$ cat config.mk
export PLATFORM = ihp-sg13g2
export DESIGN_NAME = axi4_lite_master
export DESIGN_NICKNAME = d
export VERILOG_FILES = /design/src/rtl/axi4_lite_master.sv
export SDC_FILE = /design/constraint.sdc
export NUM_CORES = 1
export LEC_CHECK = 0
export BUFFER_PORTS_ARGS = -buffer_cell sg13g2_buf_2
export CAP_MARGIN = 20
export CELL_PAD_IN_SITES_DETAIL_PLACEMENT = 1
export CELL_PAD_IN_SITES_GLOBAL_PLACEMENT = 1
export CORE_MARGIN = 22
export CORE_UTILIZATION = 40
export CTS_CLUSTER_SIZE = 4
export DETAILED_ROUTE_END_ITERATION = 10
export GPL_ROUTABILITY_DRIVEN = 0
export GPL_TIMING_DRIVEN = 0
export PLACE_DENSITY_LB_ADDON = 0.08
export SYNTH_ARGS = -nofsm -noshare
export SYNTH_HDL_FRONTEND = slang
export SYNTH_SLANG_ARGS = --single-unit
$ cat constraint.sdc
create_clock -name clk -period 1.5 [get_ports clk]
set_clock_uncertainty 0.2 [all_clocks]
set_input_delay 0.075 -clock clk [delete_from_list [all_inputs] [get_ports clk]]
set_output_delay 0.075 -clock clk [all_outputs]
set_load 0.05 [all_outputs]
$ cat src/rtl/axi4_lite_master.sv
// AXI4-Lite initiator: turns single load/store requests from the core's
// memory port into one AXI4-Lite transaction at a time. Write requests
// drive AW/W/B, read requests drive AR/R. Completion comes back as a
// one-cycle resp_valid pulse carrying the error flag and, for reads, the data.
module axi4_lite_master #(
  parameter int ADDR_WIDTH = 32,
  parameter int DATA_WIDTH = 32
) (
  input  logic                  clk,
  input  logic                  rst,

  // requester side
  input  logic                  req_write,
  input  logic                  req_read,
  input  logic [ADDR_WIDTH-1:0] req_addr,
  input  logic [DATA_WIDTH-1:0] req_wdata,
  input  logic [3:0]            req_wstrb,
  output logic                  req_ready,
  output logic                  resp_valid,
  output logic [DATA_WIDTH-1:0] resp_rdata,
  output logic                  resp_err,

  // write address channel
  output logic [ADDR_WIDTH-1:0] M_AXI_AWADDR,
  output logic                  M_AXI_AWVALID,
  input  logic                  M_AXI_AWREADY,

  // write data channel
  output logic [DATA_WIDTH-1:0] M_AXI_WDATA,
  output logic [3:0]            M_AXI_WSTRB,
  output logic                  M_AXI_WVALID,
  input  logic                  M_AXI_WREADY,

  // write response channel
  input  logic [1:0]            M_AXI_BRESP,
  input  logic                  M_AXI_BVALID,
  output logic                  M_AXI_BREADY,

  // read address channel
  output logic [ADDR_WIDTH-1:0] M_AXI_ARADDR,
  output logic                  M_AXI_ARVALID,
  input  logic                  M_AXI_ARREADY,

  // read data channel
  input  logic [DATA_WIDTH-1:0] M_AXI_RDATA,
  input  logic [1:0]            M_AXI_RRESP,
  input  logic                  M_AXI_RVALID,
  output logic                  M_AXI_RREADY
);

  typedef enum logic [2:0] {
    IDLE,
    WR_ADDR_DATA,
    WR_RESP,
    RD_ADDR,
    RD_DATA
  } state_e;

  state_e                state_q, state_d;

  logic [ADDR_WIDTH-1:0] awaddr_q, awaddr_d;
  logic                  awvalid_q, awvalid_d;
  logic [DATA_WIDTH-1:0] wdata_q, wdata_d;
  logic [3:0]            wstrb_q, wstrb_d;
  logic                  wvalid_q, wvalid_d;
  logic [ADDR_WIDTH-1:0] araddr_q, araddr_d;
  logic                  arvalid_q, arvalid_d;
  logic                  resp_valid_q, resp_valid_d;
  logic [DATA_WIDTH-1:0] resp_rdata_q, resp_rdata_d;
  logic                  resp_err_q, resp_err_d;

  // AW and W may finish in either order; a channel counts as done once its
  // valid has already dropped or its handshake happens on the coming edge.
  logic                  aw_done;
  logic                  w_done;

  // Only bit 1 of a response (SLVERR/DECERR) matters to the requester.
  logic                  unused_resp_lsb;
  assign unused_resp_lsb = M_AXI_BRESP[0] ^ M_AXI_RRESP[0];

  // State register and all registered outputs; reset aborts any transaction.
  always_ff @(posedge clk or negedge rst) begin
    if (!rst) begin
      state_q      <= IDLE;
      awaddr_q     <= '0;
      awvalid_q    <= 1'b0;
      wdata_q      <= '0;
      wstrb_q      <= '0;
      wvalid_q     <= 1'b0;
      araddr_q     <= '0;
      arvalid_q    <= 1'b0;
      resp_valid_q <= 1'b0;
      resp_rdata_q <= '0;
      resp_err_q   <= 1'b0;
    end else begin
      state_q      <= state_d;
      awaddr_q     <= awaddr_d;
      awvalid_q    <= awvalid_d;
      wdata_q      <= wdata_d;
      wstrb_q      <= wstrb_d;
      wvalid_q     <= wvalid_d;
      araddr_q     <= araddr_d;
      arvalid_q    <= arvalid_d;
      resp_valid_q <= resp_valid_d;
      resp_rdata_q <= resp_rdata_d;
      resp_err_q   <= resp_err_d;
    end
  end

  // Next-state and next-output logic; payloads hold unless a new request lands.
  always_comb begin
    state_d      = state_q;
    awaddr_d     = awaddr_q;
    awvalid_d    = awvalid_q;
    wdata_d      = wdata_q;
    wstrb_d      = wstrb_q;
    wvalid_d     = wvalid_q;
    araddr_d     = araddr_q;
    arvalid_d    = arvalid_q;
    resp_valid_d = 1'b0;
    resp_rdata_d = resp_rdata_q;
    resp_err_d   = resp_err_q;
    aw_done      = 1'b0;
    w_done       = 1'b0;

    case (state_q)
      IDLE: begin
        // A store wins over a load; the load waits for req_ready again.
        if (req_write) begin
          awaddr_d  = req_addr;
          wdata_d   = req_wdata;
          wstrb_d   = req_wstrb;
          awvalid_d = 1'b1;
          wvalid_d  = 1'b1;
          state_d   = WR_ADDR_DATA;
        end else if (req_read) begin
          araddr_d  = req_addr;
          arvalid_d = 1'b1;
          state_d   = RD_ADDR;
        end
      end

      WR_ADDR_DATA: begin
        aw_done = !awvalid_q || M_AXI_AWREADY;
        w_done  = !wvalid_q  || M_AXI_WREADY;
        if (awvalid_q && M_AXI_AWREADY) begin
          awvalid_d = 1'b0;
        end
        if (wvalid_q && M_AXI_WREADY) begin
          wvalid_d = 1'b0;
        end
        if (aw_done && w_done) begin
          state_d = WR_RESP;
        end
      end

      WR_RESP: begin
        if (M_AXI_BVALID) begin
          resp_err_d   = M_AXI_BRESP[1];
          resp_valid_d = 1'b1;
          state_d      = IDLE;
        end
      end

      RD_ADDR: begin
        if (M_AXI_ARREADY) begin
          arvalid_d = 1'b0;
          state_d   = RD_DATA;
        end
      end

      RD_DATA: begin
        if (M_AXI_RVALID) begin
          resp_rdata_d = M_AXI_RDATA;
          resp_err_d   = M_AXI_RRESP[1];
          resp_valid_d = 1'b1;
          state_d      = IDLE;
        end
      end

      default: begin
        state_d = IDLE;
      end
    endcase
  end

  // Ready strobes toward requester and slaves come straight from the state.
  assign req_ready     = (state_q == IDLE);
  assign M_AXI_BREADY  = (state_q == WR_RESP);
  assign M_AXI_RREADY  = (state_q == RD_DATA);

  assign M_AXI_AWADDR  = awaddr_q;
  assign M_AXI_AWVALID = awvalid_q;
  assign M_AXI_WDATA   = wdata_q;
  assign M_AXI_WSTRB   = wstrb_q;
  assign M_AXI_WVALID  = wvalid_q;
  assign M_AXI_ARADDR  = araddr_q;
  assign M_AXI_ARVALID = arvalid_q;
  assign resp_valid    = resp_valid_q;
  assign resp_rdata    = resp_rdata_q;
  assign resp_err      = resp_err_q;

endmodule

== Yosys cells after proc, flatten, opt, wreduce, memory -nomap -nowiden ==
Index checks and enable logic that the tools add are counted.
Cells by class
  add/subtract/negate cells: 0
  multipliers: 0
  div/mod/pow operators: 0
  magnitude comparators: 0
  eq/ne operators: 14
  shifts and indexed selects: 0
  mux-type cells: 22
  bitwise operators: 1
  reductions and logical operators: 19
Operators by type and width (number)
  3-bit two-way mux: 6
  2-bit != test (second input constant): 9
  3-bit case mux with 5 select lines: 1
  3-bit AND reduction: 4
  1-bit two-way mux: 10
  1-bit case mux with 2 select lines: 5
  3-bit by 2-bit equality test with 1-bit output (second input constant): 2
  2-bit nonzero test: 3
  5-bit AND reduction: 1
  2-bit AND reduction: 2
  4-bit AND reduction: 1
  3-bit by 1-bit equality test with 1-bit output (second input constant): 1
  3-bit equality test (second input constant): 1
  1-bit logical AND: 3
  3-bit logical NOT: 1
  3-bit != test (second input constant): 1
  1-bit logical NOT: 2
  1-bit logical OR: 2
  1-bit NOT: 1
Storage, ports and cells
  bits in registers: 140
  latch bits: 0
  bits in writable memories: 0
  bits in read-only memories: 0
  bits of input ports: 113
  output and inout port bits: 140
  word-level logic and storage cells: 67
  memories: 0

== Longest topological paths before layout ==
Gate-level depths: netlist of run 1.
  depth after elaboration: 5
  gate-level depth with buffers: 6
  gate-level depth less buffers: 5

== Worst setup path after synthesis of run 1 ==
No wires, ideal clock.
  path kind: reg-to-reg
  start: reg state_q[2]
  end: reg resp_rdata_q[10], in the netlist resp_rdata[10]
  library setup time: 0.123 ns
  arrival: 1.153 ns
  required time: 1.177 ns
  setup slack: 0.023 ns
  stages on the path, launching flop included: 7
  path buffers: 2
  cells stage by stage: dfrbpq_1 -> inv_1 -> nor3_2 -> and2_1 -> buf_2 -> buf_8 -> mux2_1
Between the ends
  word-level cells in the longest chain between the ends: 2
Ends and longest elaborated chain
  from (decl): RTL line 59  | state_e state_q, state_d;
  from (signal assigned): RTL line 96  | state_q <= state_d;
  3-bit equality test
  net M_AXI_RREADY: RTL line 48  | output logic M_AXI_RREADY
  2-bit AND reduction (no line)
  to (signal assigned): RTL line 105  | resp_rdata_q <= resp_rdata_d;
  to (decl): RTL line 69  | logic [DATA_WIDTH-1:0] resp_rdata_q, resp_rdata_d;
The timed path passes the listed nets, and every way through them passes these cells.
A chain may end at the register's enable or synchronous reset.

== Worst setup path in the final report of run 1 ==
  start: reg state_q[1]
  end: reg state_q[0]
Between the ends
  word-level cells in the longest chain between the ends: 3
  elaborated cells between the ends (all ways): 12
Ends and longest elaborated chain
  3-bit by 1-bit equality test with 1-bit output (tied with other cells): RTL line 126  | case (state_q)
  2-bit != test (no line) or 3-bit != test (tied branches)
  5-bit AND reduction (no line)
Several ways; a longest one is shown, not always the timed one.

==> metrics.txt, run 1 <==
mapped cell area 9854 um2; ratio of final minimum period to clock period 0.9701; detailed-route DRC error count 0; overall die height 201.0 um; width of the die 201.0 um; share of final-layout standard cells stronger than drive strength 1 0.4307; post-synth cell types 21; actual transition at the worst max-transition pin 0.2482 ns; Yosys reg bits 140; number of port buffers 250; maximum number of pins on one net before global-route repair 17; detailed placer's ending HPWL 20,480 um; maximum resistive drop on vdd 11,960 uV; fraction of the mapped netlist area in simple logic gates 0.01768; Lkg Pwr 620.7 nW; violated checks max-fanout violations; Worst setup EP type flip-flop; maximum clock path buffer count 3; final count of negative-setup-slack endpoints 0; antenna diode instance count 0; Fillers 1,321; outcome complete, but fails checks; first-pass GRT wire length 41,210 um; area occupied by multi-input gates 2732 um2; upper clock frequency limit 0.6872 GHz; Top Ports 253; Hold Violations, Final 0; area added between synthesis and finish 61.66%; total length of routed Metal3 wires 12,650 um; main area contributors after synthesis sg13g2_dfrbpq_1 70%, sg13g2_mux2_1 24%, sg13g2_buf_8 1.4%, sg13g2_mux2_2 0.81%, sg13g2_buf_2 0.74%; Starting Density 0.4063; crit path time final 1.455 ns; worst hold-check path type in2reg; number of antenna violations at the first check in global routing 0; standard-cell row count 41; routed wl Metal4 114 um; placed cells 611; Vias 4,281; synthesized-area fraction occupied by xor and xnor cells 0; Core Footprint 24,250 um2; Clock Sinks 140; reported max-cap violation count 0; number of max-fanout violations in the final report 1; clock latency on the worst-skew pair 0.37 ns; Synth warnings 1; number of pins with negative max-slew slack in the final report 0; Die Area 40,380 um2; clock root buffer sg13g2_buf_8; multiplexer area fraction after synthesis 0.2493; required time of the critical path 1.55 ns; length of the first detailed-routing pass in iterations 4; critical path class reg2reg; DRT iter0 DRCs 164; worst max-slew margin expressed relative to the limit 0.9010; sum of routed wire segments on Metal2 16,750 um; area fraction of the dominant cell type after synthesis 0.6960; average footprint of a synthesized cell 30.32 um2; Pwr Total 0.02000 W; overall routed net length 29,520 um; leading area contributor after synthesis sg13g2_dfrbpq_1; final routed wire length divided by cell count 37.18 um; total area of sequential cells 6862 um2; vias in the first global route 4,916; fraction of the yosys area taken by sequential cells 0.6960; Avg Vias per Cell 5.392; total power per unit cell area 1256 nW/um2; final cell count without fillers 794; critical path launch point type flip-flop; net count of the finished layout 897; total routing resource utilization after global routing 0.09557; well-tap cell count 0; antenna violation net count after detailed routing 0; CTS H-tree depth 5; TritonCTS clock tree built; TritonCTS buffer count 49; CP max FO 5; register clock-pin slew on the reported worst setup and hold paths 0.03 ns; post-synth net total 438; combinational family with the most area after synthesis multiplexers; number of instances in the synthesized netlist 325; complex-gate fraction of the synthesized area 0.009556; overall overflow remaining after global route 0; arrival time of data at the critical path endpoint 1.50 ns
==> layout by cell type (no fill, tap or decap), drive strengths merged <==
master       instances
and2                 4
o21ai                3
inv                 21
buf                358
dlygate4sd3        114
a21o                 1
nand2b               2
and3                 1
nor2                 1
nand2                3
a22oi                5
nor2b                2
nor3                 3
mux2               135
dfrbpq             140
or2                  1
==> through the flow <==
| step | TNS (ns) | setup slack, ns | hold WS [ns] | utilization | cell area [um2] |
|---|---|---|---|---|---|
| final | 0 | 0.04484 | 0.03434 | 0.6569 | 15930 |
| after global routing | -0.03502 | -0.02301 | 0.03130 | 0.6569 | 15930 |
| after CTS | 0 | 0.02793 | 0.02016 | 0.6543 | 15870 |
| after detailed placement | -7.639 | -0.1255 | 0.02137 | 0.5106 | 12380 |
| after global placement | -91.67 | -0.6910 | 0.01001 | 0.4999 | 12120 |
| after floorplan | 0 | 0.02348 | -0.05610 | - | 9854 |
==> cell type report <==
class	instances	share of cell area
buffer	15	0.01435
clock buffer	49	0.09442
clock inverter	12	0.004100
inverter	9	0.003075
multi-input combinational	161	0.1715
sequential	140	0.4308
timing repair buffer	408	0.2818
==> routing by layer <==
metal	vias up	share of wire	global-route usage
Metal4	0	0.0039	0
Metal5	-	0	0
Metal3	14	0.43	0.1443
Metal2	2084	0.57	0.2503
Metal1	2183	-	-
==> where the power goes <==
part,internal (W),switching [W]
clock network,0.00318,0.00137
logic,0.00269,0.00451
registers,0.00759,0.000654
total,0.0135,0.00654
==> state kept, by name, summed over array words and instances, names as in the netlist <==
signal         count
M_AXI_ARADDR      32
M_AXI_AWADDR      32
M_AXI_WDATA       32
resp_rdata        32
M_AXI_WSTRB        4
state_q            3
M_AXI_ARVALID      1
M_AXI_AWVALID      1
M_AXI_WVALID       1
resp_err           1
resp_valid         1
==> cells in the mapped netlist (all sizes together) <==
library cell,count
buf,15
nand2,3
and3,1
nand2b,2
dfrbpq,140
nor2b,2
mux2,135
a22oi,5
and2,4
nor2,1
nor3,3
a21o,1
o21ai,3
or2,1
inv,9
==> path summary, 6_finish.rpt <==
kind,cells past startpoint,startpoint,endpoint,slack [ns]
min in group asynchronous,3,rst,state_q[0]$_DFFE_PN0P_,0.29
hold / removal,3,M_AXI_WREADY,M_AXI_WVALID$_DFFE_PN0P_,0.03
setup / recovery,6,state_q[1]$_DFFE_PN0P_,state_q[0]$_DFFE_PN0P_,0.04
max in group asynchronous,6,rst,M_AXI_AWADDR[28]$_DFFE_PN0P_,0.11
hold reg to reg,2,M_AXI_ARVALID$_DFFE_PN0P_,M_AXI_ARVALID$_DFFE_PN0P_,0.11
setup reg to reg,6,state_q[1]$_DFFE_PN0P_,state_q[0]$_DFFE_PN0P_,0.04
==> what timing repair did <==
item	CTS	global route
setup buffers	4	4
hold buffers	114	0
hold endpoints to repair	144	0
setup endpoints to repair	104	58
pin swaps	2	2
resized for setup	9	12
==> worst max-delay path, stage by stage, from the launching register on <==
cell,delay (ns)
sg13g2_dfrbpq_2,0.21
sg13g2_nor3_2,0.17
sg13g2_nor2b_2,0.18
sg13g2_nand2b_1,0.09
sg13g2_nand2_1,0.06
sg13g2_o21ai_1,0.05
sg13g2_dlygate4sd3_1,0.38
==> kinds of logic (layout without fill, tap and decap cells) <==
| kind of cell | count (synthesis) | after routing |
|---|---|---|
| flops | 140 | 140 |
| compound gates | 9 | 9 |
| simple gates | 17 | 17 |
| buf+inv | 24 | 493 |
| mux | 135 | 135 |
Power figures use the tool's default switching activity.
==> run 2, diff against run 1 <==
--- a/config.mk
+++ b/config.mk
@@ -14,8 +14,8 @@
 export CTS_CLUSTER_SIZE = 4
 export DETAILED_ROUTE_END_ITERATION = 10
 export GPL_ROUTABILITY_DRIVEN = 0
-export GPL_TIMING_DRIVEN = 0
 export PLACE_DENSITY_LB_ADDON = 0.08
+export SETUP_SLACK_MARGIN = 0.1
 export SYNTH_ARGS = -nofsm -noshare
 export SYNTH_HDL_FRONTEND = slang
 export SYNTH_SLANG_ARGS = --single-unit
==> run 2 against run 1 <==
  * The run still ends with max-fanout violations unresolved
  * Sequential share of layout area rose by 0.55 points
  * Non-clock buffer count shrank 9
  * Register-to-register slack improved by 0.13 ns
  * Worst setup slack improved by 0.13 ns
  * Sequential power is essentially flat
  * Flip-flop and latch count unchanged
  * Die area is the same
  * Count of clock-buffer cells in the layout stayed put
  * Core utilization is 0.82 points lower
  * Global-route usage fell by 0.39 points
  * Largest power group unchanged
==> metrics.txt, run 2 (synthesis results as in run 1) <==
critical register-to-register path endpoint M_AXI_ARADDR[14]$_DFFE_PN0P_; required time of the critical path 1.54 ns (about the same); number of port buffers 250 (unchanged); final count of negative-setup-slack endpoints 0 (unchanged); worst setup path startpoint state_q[1]$_DFFE_PN0P_; most common library cell in the layout ignoring fill and taps sg13g2_buf_2; crit path time final 1.325 ns (-0.1305 ns); maximum number of pins on one net before global-route repair 17 (unchanged); Clock Sinks 140 (unchanged); routed wl Metal4 234 um (+110%); Avg Vias per Cell 5.297 (-1.8%); total power per unit cell area 1256 nW/um2 (about the same); overall routed net length 27,770 um (-5.9%); antenna violation net count after detailed routing 0 (unchanged); well-tap cell count 0 (unchanged); total routing resource utilization after global routing 0.09163 (-0.003946); first-pass GRT wire length 40,060 um (-2.8%); clock latency on the worst-skew pair 0.36 ns (about the same); width of the die 201.0 um (unchanged); critical path launch point type flip-flop; overall die height 201.0 um (unchanged); register clock-pin slew on the reported worst setup and hold paths 0.03 ns (about the same); TritonCTS buffer count 49 (unchanged); critical path class reg2reg; violated checks max-fanout violations; Hold Violations, Final 0 (unchanged); standard-cell row count 41 (unchanged); commonest non-fill, non-tap cells in the layout 267 x sg13g2_buf_2, 137 x sg13g2_dfrbpq_1, 131 x sg13g2_mux2_1; DRT iter0 DRCs 158 (-3.7%); Vias 4,158 (-2.9%); Post-Route Utilization 0.6487 (-0.008155); Worst setup EP type flip-flop; unrepaired setup endpoints after global routing true; detailed-route DRC error count 0 (unchanged); Lkg Pwr 634.1 nW (+2.2%); arrival time of data at the critical path endpoint 1.37 ns (-0.13 ns); overall overflow remaining after global route 0 (unchanged); number of pins with negative max-slew slack in the final report 0 (unchanged); worst hold-check slack 0.04318 ns (+0.008833 ns); outcome complete, but fails checks; CTS H-tree depth 5 (unchanged); Reg2Reg Setup Slack 0.18 ns (+0.13 ns); TritonCTS clock tree built; area added between synthesis and finish 59.66%; Core Footprint 24,250 um2 (unchanged); Finished Cell Area 15,730 um2 (-1.2%); path depth of the worst reg2reg path 6 (unchanged); detailed placer's ending HPWL 19,450 um (-5.0%); Die Area 40,380 um2 (unchanged); maximum resistive drop on vdd 13,750 uV (+15%); reported max-cap violation count 0 (unchanged); Top Ports 253 (unchanged); clock root buffer sg13g2_buf_8; number of antenna violations at the first check in global routing 0 (unchanged); length of the first detailed-routing pass in iterations 4 (unchanged); worst max-slew margin expressed relative to the limit 0.9024 (+0.001439); sum of routed wire segments on Metal2 15,200 um (-9.2%); CP max FO 8 (+3); summed negative setup slack over all endpoints 0 ns (unchanged); antenna diode instance count 0 (unchanged); worst hold-check path type in2reg; ratio of final minimum period to clock period 0.8831 (-0.08700); Starting Density 0.4063 (unchanged); final routed wire length divided by cell count 35.37 um (-4.8%); vias in the first global route 4,840 (-1.5%); net count of the finished layout 888 (-1.0%); total length of routed Metal3 wires 12,330 um (-2.5%); number of max-fanout violations in the final report 1 (unchanged); Fillers 1,303 (-1.4%); actual transition at the worst max-transition pin 0.2446 ns (-0.003609 ns); Area after DPL 12,330 um2 (-0.42%); capture point of the worst path M_AXI_ARADDR[14]$_DFFE_PN0P_; worst reg2reg startpoint state_q[1]$_DFFE_PN0P_; maximum clock path buffer count 3 (unchanged); upper clock frequency limit 0.7549 GHz (+9.9%); share of final-layout standard cells stronger than drive strength 1 0.4229 (-0.007801)
[run 2: cell count changes in the layout (fill, tap and decap cells not counted)]
| cell | before | now |
|---|---|---|
| sg13g2_buf_2 | 272 | 267 |
| sg13g2_dfrbpq_1 | 138 | 137 |
| sg13g2_buf_4 | 3 | 2 |
| sg13g2_buf_8 | 39 | 34 |
| sg13g2_buf_1 | 28 | 34 |
| sg13g2_dfrbpq_2 | 2 | 3 |
| sg13g2_dlygate4sd3_1 | 114 | 110 |
[run 2: repair_timing]
item	4_1_cts	5_1_grt
endpoints found under the setup margin	0	48
hold buffers	110	0
setup buffers	0	3
resized for setup	0	5
hold endpoints to repair	178	0
[run 2: through the flow]
stage,cells,setup WS (ns),power [W]
global placement,611,0.1767,0.01494
CTS,782,0.1375,0.01980
detailed placement,611,0.1420,0.01504
floorplan,325,0.04484,0.01285
finish,785,0.1753,0.01977
global route,785,0.09610,0.02051
[run 2: report_power, final]
group	switching [W]	total (W)	internal, W
registers	0.000658	0.00825	0.00759
clock network	0.00134	0.00452	0.00318
logic	0.00443	0.00700	0.00257
[run 2: critical path: stages, from the launching register on]
cell and delay [ns]:
sg13g2_dfrbpq_2 0.21, sg13g2_nor3_2 0.16, sg13g2_nor2b_2 0.16, sg13g2_nand2_2 0.06
sg13g2_buf_4 0.11, sg13g2_buf_2 0.15, sg13g2_mux2_1 0.16
[run 2: how the worst min path moves through the flow]
stage	from	to	cells past startpoint
after detailed placement	M_AXI_AWREADY	M_AXI_AWVALID$_DFFE_PN0P_	2
after global placement	M_AXI_WREADY	M_AXI_WVALID$_DFFE_PN0P_	2
after floorplan	M_AXI_AWREADY	M_AXI_AWVALID$_DFFE_PN0P_	1
after global routing	M_AXI_WREADY	M_AXI_WVALID$_DFFE_PN0P_	3
after CTS	M_AXI_WREADY	M_AXI_WVALID$_DFFE_PN0P_	3
final	M_AXI_WREADY	M_AXI_WVALID$_DFFE_PN0P_	3
[run 2: layout make-up]
| type | instances | area, um2 | area share |
|---|---|---|---|
| timing repair buffer | 414 | 4518 | 0.2872 |
| inverter | 9 | 48.99 | 0.003114 |
| sequential | 140 | 6864 | 0.4363 |
| clock inverter | 12 | 65.32 | 0.004152 |
| clock buffer | 49 | 1504 | 0.09561 |
| multi-input combinational | 161 | 2732 | 0.1737 |
[run 2: routing by layer]
metal   part of all wire  GRT usage
Metal4            0.0084          0
Metal5                 0          0
Metal2              0.55     0.2327
Metal3              0.44     0.1439
==> run 3, diff against run 2 <==
--- a/config.mk
+++ b/config.mk
@@ -5,12 +5,13 @@
 export SDC_FILE = /design/constraint.sdc
 export NUM_CORES = 1
 export LEC_CHECK = 0
+export ABC_AREA = 1
 export BUFFER_PORTS_ARGS = -buffer_cell sg13g2_buf_2
 export CAP_MARGIN = 20
 export CELL_PAD_IN_SITES_DETAIL_PLACEMENT = 1
 export CELL_PAD_IN_SITES_GLOBAL_PLACEMENT = 1
 export CORE_MARGIN = 22
-export CORE_UTILIZATION = 40
+export CORE_UTILIZATION = 39
 export CTS_CLUSTER_SIZE = 4
 export DETAILED_ROUTE_END_ITERATION = 10
 export GPL_ROUTABILITY_DRIVEN = 0
==> run 3 against run 2 <==
  * The flow still finishes with violations (max-fanout violations)
  * Synthesized cell count rose by 36%
  * Hold slack gained 0.022 ns
  * Critical path depth unchanged
  * Sequential power fell by 2%
  * Power shrank 3.1%
  * Wire length rose by 8.2%
  * Critical path type unchanged
  * Critical endpoint is now resp_rdata[20]$_DFFE_PN0P_
  * Highest routed layer unchanged
==> metrics.txt, run 3 <==
final routed wire length divided by cell count 33.09 um (-6.5%); outcome complete, but fails checks; main flop type after synthesis sg13g2_dfrbpq_1; reported max-cap violation count 0 (unchanged); post-synth cell types 20 (-4.8%); fraction of the yosys area taken by sequential cells 0.6875 (-0.008495); register clock-pin slew on the reported worst setup and hold paths 0.03 ns (about the same); synth cell count leaders 140 x sg13g2_dfrbpq_1, 73 x sg13g2_nand2_1, 68 x sg13g2_mux2_1, 68 x sg13g2_o21ai_1, 45 x sg13g2_inv_1; crit path time final 1.322 ns (-0.003033 ns); violated checks max-fanout violations; arrival time of data at the critical path endpoint 1.37 ns (about the same); path depth of the worst reg2reg path 6 (unchanged); CP max FO 8 (unchanged); Top Ports 253 (unchanged); combinational cell fraction of total power 0.337 (-0.017); capture point of the worst path resp_rdata[20]$_DFFE_PN0P_; net count of the finished layout 1,011 (+14%); worst max-slew margin expressed relative to the limit 0.9009 (-0.001490); maximum clock path buffer count 3 (unchanged); TritonCTS clock tree built; Stages on worst setup path 6 (unchanged); number of pins with negative max-slew slack in the final report 0 (unchanged); actual transition at the worst max-transition pin 0.2484 ns (+0.003737 ns); Post-Route Utilization 0.6261 (-0.02268); detailed-route DRC error count 0 (unchanged); Die Area 41,590 um2 (+3.0%); Finished Cell Area 15,890 um2 (+0.98%); Core Footprint 25,380 um2 (+4.6%); width of the die 203.9 um (+1.5%); commonest non-fill, non-tap cells in the layout 265 x sg13g2_buf_2, 140 x sg13g2_dfrbpq_1, 110 x sg13g2_dlygate4sd3_1; total routing resource utilization after global routing 0.09697 (+0.005340); area fraction of the dominant cell type after synthesis 0.6875 (-0.008495); detailed placer's ending HPWL 20,920 um (+7.5%); number of max-fanout violations in the final report 1 (unchanged); worst setup path startpoint state_q[1]$_DFFE_PN0P_; final count of negative-setup-slack endpoints 0 (unchanged); standard-cell row count 42 (+2.4%); most common library cell in the layout ignoring fill and taps sg13g2_buf_2; worst slack at placement 0.1495 ns (+0.007497 ns); unrepaired setup endpoints after global routing true; antenna diode instance count 0 (unchanged); well-tap cell count 0 (unchanged); WP buf/inv 2 (unchanged); number of port buffers 250 (unchanged); DRT iter0 DRCs 223 (+41%); Hold Violations, Final 0 (unchanged); maximum number of pins on one net before global-route repair 17 (unchanged); leading area contributor after synthesis sg13g2_dfrbpq_1; CTS H-tree depth 5 (unchanged); Synth warnings 1 (unchanged); overall routed net length 30,040 um (+8.2%); TritonCTS buffer count 49 (unchanged); upper clock frequency limit 0.7566 GHz (+0.23%); area added between synthesis and finish 59.26%; Starting Density 0.3931 (-0.01322); Lkg Pwr 665.6 nW (+5.0%); ratio of final minimum period to clock period 0.8811 (-0.002022); Yosys reg bits 140 (unchanged); critical path class reg2reg; cells traversed along the worst timing path nor2_2 > nand2_1 > inv_2 > nand2_2 > buf_2 > mux2_1; antenna violation net count after detailed routing 0 (unchanged); top cell family by delay on the critical path simple AND/OR/NAND/NOR gates; worst reg2reg startpoint state_q[1]$_DFFE_PN0P_; Switching Fraction 0.3368 (+0.01169); clock network power share 0.239 (+0.010); length of the first detailed-routing pass in iterations 4 (unchanged); internal power summed over all cells 0.01270 W (-4.8%); clock root buffer sg13g2_buf_8; worst hold-check path type in2reg; maximum resistive drop on vdd 13,870 uV (+0.84%); overall die height 203.9 um (+1.5%); placed cells 735 (+20%); clock latency on the worst-skew pair 0.36 ns (about the same); number of instances in the synthesized netlist 442 (+36%); Worst setup EP type flip-flop; mapped cell area 9976 um2 (+1.2%); part of the power in registers 0.424 (+0.007); number of antenna violations at the first check in global routing 0 (unchanged); summed negative setup slack over all endpoints 0 ns (unchanged); critical register-to-register path endpoint resp_rdata[20]$_DFFE_PN0P_; main area contributors after synthesis sg13g2_dfrbpq_1 69%, sg13g2_mux2_1 12%, sg13g2_o21ai_1 6.2%, sg13g2_nand2_1 5.3%, sg13g2_inv_1 2.5%; Reg2Reg Setup Slack 0.18 ns (about the same); post-route setup slack 0.1784 ns (+0.003033 ns); share of final-layout standard cells stronger than drive strength 1 0.3535 (-0.06941); leading cell type by number of instances after synthesis sg13g2_dfrbpq_1; vias in the first global route 5,562 (+15%); Area after DPL 12,490 um2 (+1.3%); CP peak stage delay 0.22 ns (about the same); critical path launch point type flip-flop; overall overflow remaining after global route 0 (unchanged); Avg Vias per Cell 5.414 (+2.2%); Clock Sinks 140 (unchanged); first-pass GRT wire length 44,470 um (+11%); CP max stage cell sg13g2_dfrbpq_1; post-synth net total 555 (+27%); sw power 0.006453 W (+0.41%); final cell count without fillers 908 (+16%); required time of the critical path 1.55 ns (about the same); total power per unit cell area 1206 nW/um2 (-4.0%); Vias 4,916 (+18%); average footprint of a synthesized cell 22.57 um2 (-26%)
==> run 3: area by class of cell <==
cell class | instances | area [um2]
Inverter | 46 | 252.2
Timing Repair Buffer | 426 | 4585
Clock inverter | 12 | 65.32
Sequential cell | 140 | 6858
Clock buffer | 49 | 1504
Fill cell | 1491 | 9489
Multi-Input combinational cell | 235 | 2622
==> run 3: layer usage <==
layer | vias to the layer above | GRT usage | routed length [um]
Metal5 | - | 0 | 0
Metal4 | 0 | 0 | 274
Metal3 | 43 | 0.1488 | 13060
Metal2 | 2370 | 0.2505 | 16710
Metal1 | 2503 | - | -
==> run 3: tightest hold or removal path, delay by kind of cell <==
kind	cells	cell delay (ns)
muxes	1	0.08
buffers and inverters	2	0.41
==> run 3: cells by family after synthesis <==
| logic type | share of synthesized area |
|---|---|
| mux | 0.1237 |
| compound gates | 0.06548 |
| simple gates | 0.07330 |
| flops | 0.6875 |
| buf+inv | 0.05002 |
==> run 3: worst min path at each step <==
stage | startpoint | endpoint | slack [ns] | depth (start not counted)
after floorplan | rst | M_AXI_ARADDR[0]$_DFFE_PN0P_ | -0.03 | 0
final | M_AXI_RDATA[25] | resp_rdata[25]$_DFFE_PN0P_ | 0.06 | 3
after detailed placement | req_wdata[9] | M_AXI_WDATA[9]$_DFFE_PN0P_ | 0.07 | 2
after global routing | M_AXI_RDATA[19] | resp_rdata[19]$_DFFE_PN0P_ | 0.05 | 3
after CTS | M_AXI_RDATA[20] | resp_rdata[20]$_DFFE_PN0P_ | 0.04 | 3
after global placement | req_addr[4] | M_AXI_AWADDR[4]$_DFFE_PN0P_ | 0.07 | 3
==> run 3: power by group through the flow <==
stage	Sequential, W	Clock, W	Combinational (W)
final	0.00812	0.00457	0.00646
after global routing	0.00826	0.00481	0.00686
after CTS	0.00809	0.00459	0.00644
after detailed placement	0.00811	0	0.00622
after global placement	0.00806	0	0.00613
after floorplan	0.0107	0	0.00145
==> run 3: timing repair <==
action                                  in CTS  in global routing
hold buffers                               110                  0
gates resized for setup                      0                  7
setup buffers                                0                  2
hold endpoints to repair                   160                  0
endpoints found under the setup margin       0                 59
==> run 3: metrics by stage <==
stage               total power, W  hold slack (ns)
global placement           0.01419          0.06815
detailed placement         0.01433          0.07008
finish                     0.01916          0.06491
CTS                        0.01912          0.03859
global route               0.01993          0.04741
floorplan                  0.01218         -0.02799
